## src/rtl/ram_arbiter.sv

```systemverilog
// Round-robin arbiter sharing one RAM port between the CPU and the VGA reader.
// Define RAM_TIMEOUT_EN to abort RAM transactions that stay unacknowledged for TIMEOUT cycles.
module ram_arbiter #(
  parameter int ADDR_W  = 32,
  parameter int DATA_W  = 32,
  parameter int TIMEOUT = 255
) (
  input  logic              clk,
  input  logic              rst,
  input  logic              cpu_req,
  input  logic              cpu_we,
  input  logic [ADDR_W-1:0] cpu_addr,
  input  logic [DATA_W-1:0] cpu_wdata,
  output logic [DATA_W-1:0] cpu_rdata,
  output logic              cpu_ack,
  input  logic              vga_req,
  input  logic [ADDR_W-1:0] vga_addr,
  output logic [DATA_W-1:0] vga_rdata,
  output logic              vga_ack,
  output logic              ram_req,
  output logic              ram_we,
  output logic [ADDR_W-1:0] ram_addr,
  output logic [DATA_W-1:0] ram_wdata,
  input  logic [DATA_W-1:0] ram_rdata,
  input  logic              ram_ack,
  output logic              err,
  output logic [1:0]        dbg_state
);

  // Handshake: a requester holds req (and its command) until it sees its one-cycle
  // ack; the RAM sees ram_req held with a stable command until its one-cycle ram_ack.
  typedef enum logic [1:0] {
    IDLE = 2'd0,
    BUSY = 2'd1,
    RESP = 2'd2
  } state_t;

  localparam logic OWN_CPU = 1'b0;
  localparam logic OWN_VGA = 1'b1;

  state_t            state_q, state_d;
  logic              owner_q, owner_d;
  logic              last_q, last_d;
  logic              grant_vga;
  logic              ram_req_d, ram_we_d;
  logic [ADDR_W-1:0] ram_addr_d;
  logic [DATA_W-1:0] ram_wdata_d;
  logic [DATA_W-1:0] cpu_rdata_d, vga_rdata_d;
  logic              cpu_ack_d, vga_ack_d, err_d;

`ifdef RAM_TIMEOUT_EN
  localparam int CNT_W = $clog2(TIMEOUT + 1);
  logic [CNT_W-1:0] cnt_q, cnt_d;
  logic             tmo_hit;

  // Fires in the TIMEOUT-th BUSY cycle that passes without ram_ack.
  assign tmo_hit = (cnt_q == CNT_W'(TIMEOUT - 1));
`endif

  assign dbg_state = state_q;

  always_comb begin
    state_d     = state_q;
    owner_d     = owner_q;
    last_d      = last_q;
    grant_vga   = 1'b0;
    ram_req_d   = ram_req;
    ram_we_d    = ram_we;
    ram_addr_d  = ram_addr;
    ram_wdata_d = ram_wdata;
    cpu_rdata_d = cpu_rdata;
    vga_rdata_d = vga_rdata;
    cpu_ack_d   = 1'b0;
    vga_ack_d   = 1'b0;
    err_d       = 1'b0;
`ifdef RAM_TIMEOUT_EN
    cnt_d       = cnt_q;
`endif
    case (state_q)
      IDLE: begin
        if (cpu_req || vga_req) begin
          // On a tie the side that did not win last time goes first.
          grant_vga = vga_req && (!cpu_req || (last_q == OWN_CPU));
          owner_d   = grant_vga;
          last_d    = grant_vga;
          ram_req_d = 1'b1;
          if (grant_vga) begin
            ram_we_d    = 1'b0;
            ram_addr_d  = vga_addr;
            ram_wdata_d = '0;
          end else begin
            ram_we_d    = cpu_we;
            ram_addr_d  = cpu_addr;
            ram_wdata_d = cpu_wdata;
          end
`ifdef RAM_TIMEOUT_EN
          cnt_d = '0;
`endif
          state_d = BUSY;
        end
      end
      BUSY: begin
        if (ram_ack) begin
          ram_req_d = 1'b0;
          if (owner_q == OWN_VGA) begin
            vga_rdata_d = ram_rdata;
            vga_ack_d   = 1'b1;
          end else begin
            cpu_rdata_d = ram_rdata;
            cpu_ack_d   = 1'b1;
          end
          state_d = RESP;
        end
`ifdef RAM_TIMEOUT_EN
        else if (tmo_hit) begin
          ram_req_d = 1'b0;
          err_d     = 1'b1;
          if (owner_q == OWN_VGA) begin
            vga_rdata_d = '1;
            vga_ack_d   = 1'b1;
          end else begin
            cpu_rdata_d = '1;
            cpu_ack_d   = 1'b1;
          end
          state_d = RESP;
        end else begin
          cnt_d = cnt_q + CNT_W'(1);
        end
`endif
      end
      RESP:    state_d = IDLE;
      default: state_d = IDLE;
    endcase
  end

  always_ff @(posedge clk or posedge rst) begin
    if (rst) begin
      state_q   <= IDLE;
      owner_q   <= OWN_CPU;
      last_q    <= OWN_VGA;
      ram_req   <= 1'b0;
      ram_we    <= 1'b0;
      ram_addr  <= '0;
      ram_wdata <= '0;
      cpu_rdata <= '0;
      vga_rdata <= '0;
      cpu_ack   <= 1'b0;
      vga_ack   <= 1'b0;
      err       <= 1'b0;
    end else begin
      state_q   <= state_d;
      owner_q   <= owner_d;
      last_q    <= last_d;
      ram_req   <= ram_req_d;
      ram_we    <= ram_we_d;
      ram_addr  <= ram_addr_d;
      ram_wdata <= ram_wdata_d;
      cpu_rdata <= cpu_rdata_d;
      vga_rdata <= vga_rdata_d;
      cpu_ack   <= cpu_ack_d;
      vga_ack   <= vga_ack_d;
      err       <= err_d;
    end
  end

`ifdef RAM_TIMEOUT_EN
  always_ff @(posedge clk or posedge rst) begin
    if (rst) cnt_q <= '0;
    else     cnt_q <= cnt_d;
  end
`endif

endmodule
```

## config.mk

```make
export PLATFORM = ihp-sg13g2
export DESIGN_NAME = ram_arbiter
export DESIGN_NICKNAME = d
export VERILOG_FILES = /design/src/rtl/ram_arbiter.sv
export SDC_FILE = /design/constraint.sdc
export NUM_CORES = 1
export LEC_CHECK = 0
export BUFFER_PORTS_ARGS = -buffer_cell sg13g2_buf_2
export CORE_ASPECT_RATIO = 1.4
export CORE_UTILIZATION = 45
export CTS_BUF_LIST = sg13g2_buf_8 sg13g2_buf_16
export CTS_CLUSTER_SIZE = 5
export DETAILED_ROUTE_END_ITERATION = 6
export GPL_TIMING_DRIVEN = 0
export PLACE_DENSITY = 0.79
export SETUP_SLACK_MARGIN = 0.4
export SLEW_MARGIN = 20
export SYNTH_ARGS = -nofsm -noshare
export SYNTH_HDL_FRONTEND = slang
export SYNTH_SLANG_ARGS = --single-unit
```

## constraint.sdc

```tcl
create_clock -name clk -period 2.91 [get_ports clk]
set_input_delay 0.291 -clock clk [delete_from_list [all_inputs] [get_ports clk]]
set_output_delay 0.291 -clock clk [all_outputs]
set_load 0.01 [all_outputs]
```

### After elaboration in Yosys (flattened, before gate mapping)

Cells that the tools add are included.

| word-level totals | value |
|---|---|
| register bits after elaboration | 136 |
| latch bits | 0 |
| memories | 0 |
| output and inout port bits | 135 |
| memory bits (writable) | 0 |
| word-level logic and storage cells | 42 |
| memory bits (read-only) | 0 |

| operators by class | value |
|---|---|
| multipliers | 0 |
| reduce and logical (&&, ||, !) cells | 11 |
| div/mod/pow operators | 0 |
| equality and inequality tests | 3 |
| $add $sub $neg | 0 |
| shift-type cells | 0 |
| mux-type cells | 15 |
| magnitude comparators | 0 |
| bitwise operators | 2 |

Operators with widths:

| operator | count |
|---|---|
| two-way mux 32 bit | 2 |
| two-way mux 1 bit | 9 |
| AND reduction 3 bit | 3 |
| two-way mux 2 bit | 2 |
| inequality test 2 bit, second input constant | 2 |
| one-hot mux 2 bit (2 select lines) | 1 |
| AND reduction 2 bit | 2 |
| == test 2 x 1 -> 1 bit, second input constant | 1 |
| zero test 2 bit | 1 |
| logical OR 1 bit | 2 |
| NOT 1 bit | 2 |
| one-hot mux 1 bit (2 select lines) | 1 |
| nonzero test 2 bit | 1 |
| logical AND 1 bit | 1 |
| zero test 1 bit | 1 |

### Depth between registers and ports, before layout

Gate-level depths: netlist (run 1).

| logic depth | value |
|---|---|
| word-level depth | 4 |
| gate-level depth with buffers | 6 |

### Worst setup path after synthesis (run 1)

No wires, ideal clock.

| timing | value |
|---|---|
| kind | input -> register |
| start | in ram_ack |
| end | reg cpu_rdata[10] |
| required time | 2.788 ns |
| stages | 5 |
| setup slack | 1.925 ns |
| setup time | 0.122 ns |
| path buffers | 2 |
| arrival time | 0.863 ns |
| path through | nand3b_1 > nor2_2 > buf_8 > buf_16 > mux2_1 |

| between the ends | value |
|---|---|
| word-level cells in the longest chain between the ends | 1 |

Ends and longest elaborated chain:

| element | line | source |
|---|---|---|
| start: declaration | 25 | `input logic ram_ack,` |
| AND reduction 3 bit (no source line) | n/a |  |
| end signal: assignment | 158 | `cpu_rdata <= cpu_rdata_d;` |
| end: declaration | 14 | `output logic [DATA_W-1:0] cpu_rdata,` |

No other way between the ends.
A chain may end at the register's enable or synchronous reset.

### Worst setup path in the final report (run 1)

| timing | value |
|---|---|
| start | reg state_q[0], in the netlist dbg_state[0] |
| end | reg ram_wdata[29] |

| between the ends | value |
|---|---|
| word-level cells in the longest chain between the ends | 2 |

Ends and longest elaborated chain:

| element | line | source |
|---|---|---|
| start: declaration | 41 | `state_t state_q, state_d;` |
| start signal: assignment | 151 | `state_q <= state_d;` |
| zero test 2 bit | 79 | `case (state_q)` |
| AND reduction 2 bit (no source line) | n/a |  |
| end signal: assignment | 157 | `ram_wdata <= ram_wdata_d;` |
| end: declaration | 23 | `output logic [DATA_W-1:0] ram_wdata,` |

No other way between the ends.

==> results.ini, run 1 <==
[outcome]
status = complete, but fails checks
violations = fanout limit

[routing]
drc_errors = 0
drt-initial-drc-count = 314
wl_metal4_mm = 1.13
via_per_inst = 6.11
wl_per_cell_um = 33.8
num_vias = 5427
wl_metal3_mm = 13.4
routed_wirelength_mm = 30.0
dr.pass1.iters = 4
ant_nets = 0
wl_metal2_mm = 15.5

[floorplan]
fp-row-count = 48
core_area_mm2 = 0.0237
die-area_mm2 = 0.0363
die-width_um = 166
initial_core_util_pct = 45.7
taps = 0
die_h_um = 218
ios = 269

[placed_design]
hpwl_mm = 23.0
numPortBuffers = 265
place_area_mm2 = 0.0137
place.gp.congestion = 0.611

[power]
power.density_mw_per_mm2 = 580
ir_drop_v = 0.00795
leakage_nw = 659

[finish]
layout_common_cells = buf_2, dfrbpq_1, o21ai_1
nets = 1016
num_antenna_cells = 0
fillers = 1163
synthToLayoutAreaGrowth_pct = 41.0
final_cell_area_mm2 = 0.0153
drive_gt1_share_pct = 41.0
layout_commonest_cell = buf_2

[clock_tree]
cts_buffers = 49
ctsHtreeMaxLevel = 5
cts_tree = done
cts-root-buf = buf_8
postCtsSetupBuffers = 0
cts_buffer_depth = 3
hold_buffers = 0
clk_pin_slew_worst_paths_ns = 0.03
ctsResizeCount = 0
clock-sinks = 136
insertion_delay_ns = 0.36

[timing]
drv_fanout = 1
tightest_slew_ns = 0.273
finalSetupViolCount = 0
relSlewSlack_pct = 89.1
hold_viol = 0
finClkSkew_ns = 0.00459
tns_ns = 0
rsz0062_at_grt = no
slew_violations = 0
clock.fmax_ghz = 0.713
period_share_pct = 48.2
fin_crit_ns = 1.40

[logic_synthesis]
postSynthCellCount = 499
syn_area_mm2 = 0.0108
ys_seq_elements = 136
avgSynthCellArea_um2 = 21.7
synthDistinctLibCells = 22
synth_flop_cell = dfrbpq_1
yosysWarnings = 1
synth-seq-area-share_pct = 61.6
synth_nets = 633

[setup_path]
critical_path_class = flip-flop to flip-flop
required_ns = 3.13
worst_path_max_delay_cell = dfrbpq_1
end_kind = flip-flop
worstPathArrival_ns = 1.62
crit_fanout = 8
cpPeakStageDelay_ns = 0.22
start_kind = flip-flop
path_cells = or2_2 > buf_2 > buf_4 > buf_1 > buf_4 > buf_1 > o21ai_1 > o21ai_1

[global_routing]
globalRouteOverflowTotal = 0
grt_max_degree = 17
grt_pass1_wl_mm = 44.5
track_usage_pct = 11.1
grt_pass1_vias = 5729
antenna_found_initial = 0

[hold_path]
hp-class = input pin to flip-flop

[run]
cap_violations = 0

-- cells by family after synthesis --
kind of cell           after synthesis  share of synthesized area (%)
and+or+nand+nor                    109                           10.3
buffers and inverters               88                           8.72
other                                1                         0.0671
AOI/OAI and AO/OA                  101                           8.50
muxes                               64                           10.8
DFF                                136                           61.6
-- per-layer routing --
layer	share of wire, %	GRT usage (%)
Metal5	0.0067	0
Metal4	3.8	0.478
Metal2	52	28.1
Metal3	45	17.1
-- final cells by class --
class | count | area [um^2] | area share, %
multi-input combinational | 274 | 3210 | 21.0
timing repair buffer | 332 | 2890 | 18.9
clock buffer | 49 | 1500 | 9.86
sequential | 136 | 6660 | 43.7
tie | 1 | 7.26 | 0.0476
buffer | 50 | 737 | 4.83
clock inverter | 8 | 43.5 | 0.285
inverter | 38 | 209 | 1.37
-- registers in the layout, summed over array words and instances (netlist names) --
| register | cells |
|---|---|
| dbg_state | 2 |
| vga_ack | 1 |
| owner_q | 1 |
| ram_addr | 32 |
| cpu_rdata | 32 |
| last_q | 1 |
| ram_req | 1 |
| cpu_ack | 1 |
| ram_wdata | 32 |
| vga_rdata | 32 |
| ram_we | 1 |
-- worst max-delay path: cells and delay by family (launching register included) --
| kind | cells | cell delay [ns] |
|---|---|---|
| buffers and inverters | 5 | 0.75 |
| DFF | 1 | 0.22 |
| AOI/OAI and AO/OA | 2 | 0.18 |
| and+or+nand+nor | 1 | 0.11 |
-- synthesized netlist by cell type (all sizes together) (2+ instances only) --
master	instances	area [um^2]
or2	2	20.0
nand4	64	697
nand3	34	308
mux2	64	1170
o21ai	100	907
dfrbpq	136	6660
nor2	5	50.8
inv	38	207
buf	50	737
-- power breakdown --
group	internal, mW	switching, mW
Sequential	3.80	0.327
Combinational	1.19	1.21
Clock	1.63	0.689
-- worst paths after layout --
check,start,endpoint,slack [ns],cells past startpoint
max in group asynchronous,rst,cpu_rdata[19],1.80,6
worst min-delay path,cpu_wdata[21],ram_wdata[21],0.10,3
min in group asynchronous,rst,ram_addr[26],0.44,4
worst max-delay path,dbg_state[0],ram_wdata[29],1.51,8
worst min register to register,ram_wdata[15],ram_wdata[15],0.29,2
worst max register to register,dbg_state[0],ram_wdata[29],1.51,8
-- through the flow --
stage                     cells  worst slack [ns]  util (%)  total power, mW  hold slack, ns
after floorplan             499              1.22         -             5.30           0.295
after global placement      764             0.729      55.8             6.35           0.280
after detailed placement    831              1.45      57.9             6.50           0.285
after CTS                   888              1.49      64.4             8.88          0.0826
after global routing        888              1.40      64.4             9.21          0.0742
final                       888              1.51      64.4             8.85           0.105
No activity file was read; power rests on OpenSTA's default activity.
==> run 2: changes to the inputs <==
==> constraint.sdc (replaced) <==
create_clock -name clk -period 1.25 [get_ports clk]
set_input_delay 0.125 -clock clk [delete_from_list [all_inputs] [get_ports clk]]
set_output_delay 0.125 -clock clk [all_outputs]
set_load 0.01 [all_outputs]
==> run 2 against run 1 <==
Against the previous run: sequential power is 140% higher; cell area is 26% higher; setup slack worse by 1.4 ns; die area stayed put; total power grew to 2.7 times the previous value; clock-buffer cell count stayed put; largest power group unchanged; the run still ends with fanout limit unresolved; via count is 24% higher; largest cell class is now buffers.
==> results.ini, run 2 (same netlist as run 1, synthesis figures left out) <==
[floorplan]
taps = 0  ; unchanged
initial_core_util_pct = 45.7  ; unchanged
die_h_um = 218  ; unchanged
core_area_mm2 = 0.0237  ; unchanged
die-area_mm2 = 0.0363  ; unchanged
fp-row-count = 48  ; unchanged
ios = 269  ; unchanged
die-width_um = 166  ; unchanged

[finish]
nets = 1185  ; +17%
num_antenna_cells = 0  ; unchanged
synthToLayoutAreaGrowth_pct = 78.3
layout_commonest_cell = buf_2
final_cell_area_mm2 = 0.0193  ; +26%
fillers = 710  ; -39%
drive_gt1_share_pct = 41.3  ; +0.31 points
post-route-util_pct = 81.5  ; +17 points
layout_common_cells = buf_2, dlygate4sd3_1, dfrbpq_1
regArea_mm2 = 0.00667  ; +0.16%
multi_input_area_mm2 = 0.00322  ; +0.17%

[timing]
slew_violations = 0  ; unchanged
finClkSkew_ns = 0.0125  ; +0.00791 ns
hold_viol = 0  ; unchanged
drv_fanout = 1  ; unchanged
period_share_pct = 90.9  ; +43 points
fin_crit_ns = 1.14  ; -0.267 ns
relSlewSlack_pct = 89.5  ; +0.41 points
finalSetupViolCount = 0  ; unchanged
clock.fmax_ghz = 0.880  ; +23%
tightest_slew_ns = 0.263  ; -0.0103 ns
rsz0062_at_grt = yes
worst_slack_ns = 0.114  ; -1.39 ns

[power]
leakage_nw = 547  ; -17%
total_power_mw = 23.8  ; +170%
power.density_mw_per_mm2 = 1230  ; +110%
ir_drop_v = 0.0160  ; +100%

[clock_tree]
cts_buffers = 49  ; unchanged
ctsHtreeMaxLevel = 5  ; unchanged
cts_buffer_depth = 3  ; unchanged
clk_pin_slew_worst_paths_ns = 0.03  ; about the same
clock-sinks = 136  ; unchanged
cts_tree = done
cts-root-buf = buf_8
insertion_delay_ns = 0.37  ; about the same

[setup_path]
required_ns = 1.48  ; -1.65 ns
crit_start = dbg_state[1]
critical_path.endpoint = ram_addr[27]
regToRegSetupSlack_ns = 0.11  ; -1.39 ns
end_kind = flip-flop
r2r-end = ram_addr[27]
worstPathArrival_ns = 1.36  ; -0.26 ns
ff2ff_path_depth = 8  ; unchanged
r2r_start = dbg_state[1]
start_kind = flip-flop
critical_path_class = flip-flop to flip-flop
crit_fanout = 6  ; -2

[global_routing]
track_usage_pct = 13.9  ; +2.8 points
antenna_found_initial = 0  ; unchanged
grt_pass1_wl_mm = 55.4  ; +24%
grt_max_degree = 17  ; unchanged
globalRouteOverflowTotal = 0  ; unchanged
grt_pass1_vias = 6725  ; +17%

[routing]
drt-initial-drc-count = 573  ; +82%
dr.pass1.iters = 5  ; +1
num_vias = 6730  ; +24%
wl_per_cell_um = 36.9  ; +9.2%
drc_errors = 0  ; unchanged
via_per_inst = 6.36  ; +4.1%
routed_wirelength_mm = 39.1  ; +30%
ant_nets = 0  ; unchanged

[placed_design]
place_area_mm2 = 0.0138  ; +0.29%
place.gp.congestion = 0.604  ; -1.1%
hpwl_mm = 23.0  ; +0.10%
numPortBuffers = 265  ; unchanged
place_ws_ns = -0.222  ; -1.67 ns

[outcome]
violations = fanout limit
status = complete, but fails checks

[run]
cap_violations = 0  ; unchanged

[hold_path]
hp-class = input pin to flip-flop

## run 2: cell type report
| cell class | instances | share of cell area [%] |
|---|---|---|
| Buffer | 50 | 5.60 |
| Inverter | 38 | 1.14 |
| Clock buffer | 49 | 7.80 |
| Multi-Input combinational cell | 274 | 16.7 |
| Tie cell | 1 | 0.0376 |
| Sequential cell | 136 | 34.6 |
| Clock inverter | 9 | 0.254 |
| Timing Repair Buffer | 501 | 33.9 |
## run 2: timing repair
action	4_1_cts	5_1_grt
setup endpoints to repair	158	187
cloned	0	0
endpoints found under the hold margin	130	0
pin swaps	52	56
resized for setup	124	39
setup buffers	23	16
hold buffers	131	0
## run 2: power by group
group | total (mW) | internal, mW | switching (mW)
logic | 8.52 | 4.97 | 3.55
clock network | 5.51 | 3.81 | 1.69
registers | 9.73 | 8.87 | 0.860
## run 2: worst max-delay path, stage by stage (launching register included)
cell and delay [ns]:
dfrbpq_2 0.20, buf_2 0.08, nor2_2 0.07, buf_2 0.12, buf_16 0.09, buf_2 0.07, buf_2 0.08, nand4_1 0.19
nand3_1 0.10
## run 2: how the worst min path moves through the flow
| stage | cells after the start | from | slack [ns] | endpoint |
|---|---|---|---|---|
| floorplan | 2 | cpu_wdata[0] | 0.24 | ram_wdata[0] |
| global placement | 2 | ram_wdata[0] | 0.28 | ram_wdata[0] |
| finish | 3 | vga_req | 0.04 | ram_addr[29] |
| CTS | 3 | vga_req | 0.007 | ram_addr[30] |
| global route | 3 | vga_req | 0.04 | ram_addr[29] |
| detailed placement | 2 | ram_wdata[2] | 0.28 | ram_wdata[2] |
## run 2: per-layer routing
metal | vias up | GRT usage (%) | routed length, um
Metal5 | - | 0 | 52
Metal4 | 10 | 2.42 | 3570
Metal3 | 438 | 19.1 | 15600
Metal2 | 3263 | 36.4 | 19800
Metal1 | 3019 | - | -
## run 2: metrics by stage
step / hold slack, ns / instances / TNS, ns
floorplan: 0.236 / 499 / 0
global placement: 0.280 / 764 / 0
detailed placement: 0.284 / 830 / -5.10
CTS: 0.00740 / 1042 / 0
global route: 0.0387 / 1058 / 0
finish: 0.0383 / 1058 / 0
==> run 3: changes to the inputs <==
--- a/config.mk
+++ b/config.mk
@@ -13,6 +13,7 @@
 export DETAILED_ROUTE_END_ITERATION = 6
 export GPL_TIMING_DRIVEN = 0
 export PLACE_DENSITY = 0.79
+export RECOVER_POWER = 100
 export SETUP_SLACK_MARGIN = 0.4
 export SLEW_MARGIN = 20
 export SYNTH_ARGS = -nofsm -noshare
==> run 3 against run 2 <==
Against the previous run: the flow still finishes with violations (fanout limit); final cell count stayed put; register-to-register slack worse by 0.03 ns; total power is 2.5% lower; utilization is 1.6 points lower; setup slack worse by 0.031 ns; global-route usage stayed put; clock power hardly changed; critical path depth stayed put; fmax is 2.7% lower; highest routed layer unchanged.
==> results.ini, run 3 (same netlist as run 1, synthesis figures left out) <==
[timing]
hold_viol = 0  ; unchanged
rsz0062_at_grt = yes
drv_fanout = 1  ; unchanged
relSlewSlack_pct = 89.8  ; +0.25 points
fin_crit_ns = 1.17  ; +0.0313 ns
finalSetupViolCount = 0  ; unchanged
worst_slack_ns = 0.0825  ; -0.0313 ns
clock.fmax_ghz = 0.857  ; -2.7%
hold_ws_ns = 0.0361  ; -0.00221 ns
finClkSkew_ns = 0.0131  ; +0.000577 ns
slew_violations = 0  ; unchanged
period_share_pct = 93.4  ; +2.5 points
tightest_slew_ns = 0.257  ; -0.00626 ns

[power]
leakage_nw = 542  ; -0.92%
seq_power_share_pct = 41.8  ; +0.8 points
total_power_mw = 23.2  ; -2.5%
sw_frac_of_total_pct = 26.1  ; +0.36 points
p_clk_share_pct = 23.8  ; +0.6 points
power.density_mw_per_mm2 = 1220  ; -0.55%
ir_drop_v = 0.0159  ; -0.52%
internal_power_mw = 17.1  ; -2.9%
comb_power_share_pct = 34.4  ; -1.5 points
p_switching_mw = 6.04  ; -1.1%

[setup_path]
end_kind = flip-flop
crit_buf_inv = 5  ; unchanged
crit_top_cell = buf_16
worst_path_max_delay_cell = dfrbpq_1
path_cells = or2_2 > buf_8 > buf_16 > buf_16 > buf_4 > buf_1 > o21ai_1 > nand3_1
cpPeakStageDelay_ns = 0.21  ; about the same
path_delay_family = buffers and inverters
start_kind = flip-flop
crit_fanout = 5  ; -1
critical_path_class = flip-flop to flip-flop
worstPathArrival_ns = 1.38  ; +0.02 ns
required_ns = 1.47  ; about the same

[clock_tree]
clock-sinks = 136  ; unchanged
cts_buffers = 49  ; unchanged
clk_pin_slew_worst_paths_ns = 0.03  ; about the same
insertion_delay_ns = 0.37  ; about the same
cts_buffer_depth = 3  ; unchanged
ctsHtreeMaxLevel = 5  ; unchanged
cts-root-buf = buf_8
cts_tree = done

[finish]
num_antenna_cells = 0  ; unchanged
layout_common_cells = buf_1, buf_2, dfrbpq_1
layout_commonest_cell = buf_1
fillers = 830  ; +17%
synthToLayoutAreaGrowth_pct = 74.9
drive_gt1_share_pct = 26.4  ; -15 points
finalNonFillerCells = 1058  ; unchanged
post-route-util_pct = 79.9  ; -1.6 points
nets = 1185  ; unchanged

[routing]
drc_errors = 0  ; unchanged
wl_per_cell_um = 36.8  ; -0.40%
num_vias = 6753  ; +0.34%
drt-initial-drc-count = 678  ; +18%
dr.pass1.iters = 5  ; unchanged
ant_nets = 0  ; unchanged
via_per_inst = 6.38  ; +0.34%
routed_wirelength_mm = 38.9  ; -0.40%

[global_routing]
use_metal3_pct = 19.1  ; unchanged
grt_util_metal2_pct = 36.4  ; unchanged
antenna_found_initial = 0  ; unchanged
grt_pass1_vias = 6725  ; unchanged
grt_max_degree = 17  ; unchanged
globalRouteOverflowTotal = 0  ; unchanged
grt_pass1_wl_mm = 55.4  ; unchanged
metal4_usage_pct = 2.42  ; unchanged
top_usage_layer = Metal2
track_usage_pct = 13.9  ; unchanged

[placed_design]
numPortBuffers = 265  ; unchanged
hpwl_mm = 23.0  ; unchanged
dp.cells = 830  ; unchanged
place_ws_ns = -0.222  ; unchanged
place.gp.congestion = 0.604  ; unchanged

[floorplan]
die-width_um = 166  ; unchanged
fp-row-count = 48  ; unchanged
die-area_mm2 = 0.0363  ; unchanged
ios = 269  ; unchanged
taps = 0  ; unchanged
initial_core_util_pct = 45.7  ; unchanged
die_h_um = 218  ; unchanged
core_area_mm2 = 0.0237  ; unchanged

[hold_path]
hp-class = input pin to flip-flop

[outcome]
status = complete, but fails checks
violations = fanout limit

[run]
cap_violations = 0  ; unchanged

## run 3: changes by cell type in the layout (fill, tap and decap cells not counted)
cell / change
buf_1: +153
buf_2: -145
buf_4: -4
buf_8: -4
dfrbpq_1: +2
dfrbpq_2: -2
nor2_1: +3
nor2_2: -3
## run 3: repair_timing
item / in CTS / in global routing
setup buffers: 23 / 16
endpoints found under the hold margin: 130 / 0
resized for setup: 124 / 39
pin swaps: 52 / 56
endpoints found under the setup margin: 158 / 187
hold buffers: 131 / 0
## run 3: final timing paths
path                                 endpoint  cells past startpoint    startpoint  slack, ns
worst max-delay path             ram_addr[27]                      8  dbg_state[1]       0.08
worst min-delay path             ram_addr[29]                      3       vga_req       0.04
worst max register to register   ram_addr[27]                      8  dbg_state[1]       0.08
worst min register to register   ram_wdata[3]                      2  ram_wdata[3]       0.29
max in group asynchronous       cpu_rdata[17]                      7           rst       0.17
min in group asynchronous        ram_wdata[2]                      4           rst       0.31
## run 3: cell type report
class / instances / area [um^2] / area share [%]
clock inverters: 9 / 49.0 / 0.259
flip-flops and latches: 136 / 6670 / 35.2
repair buffers: 501 / 6210 / 32.8
inverters: 38 / 220 / 1.16
clock buffers: 49 / 1500 / 7.95
multi-input cells: 274 / 3200 / 16.9
tie cells: 1 / 7.26 / 0.0384
plain buffers: 50 / 1070 / 5.63
## run 3: power by group through the flow
stage	registers [mW]	clock network [mW]	logic, mW
final	9.69	5.50	7.97
after global routing	9.83	5.72	8.42
after CTS	9.59	5.44	7.52
after detailed placement	9.59	0	5.62
after global placement	9.53	0	5.32
after floorplan	9.90	0	2.49
## run 3: worst min-delay path: stages
cell and delay, ns:
buf_4 0.09, nand4_1 0.06, nand3_1 0.08
## run 3: routing by layer
| layer | up-vias | routed length (um) |
|---|---|---|
| Metal3 | 435 | 15500 |
| Metal1 | 3015 | - |
| Metal5 | - | 48 |
| Metal4 | 6 | 3520 |
| Metal2 | 3297 | 19800 |
## run 3: stage by stage
| stage | instance area [um^2] | TNS [ns] |
|---|---|---|
| 3_5_place_dp | 13800 | -5.10 |
| 6_report | 18900 | 0 |
| 2_1_floorplan | 10900 | 0 |
| 3_3_place_gp | 13300 | 0 |
| 4_1_cts | 18700 | 0 |
| 5_1_grt | 18900 | -0.0288 |
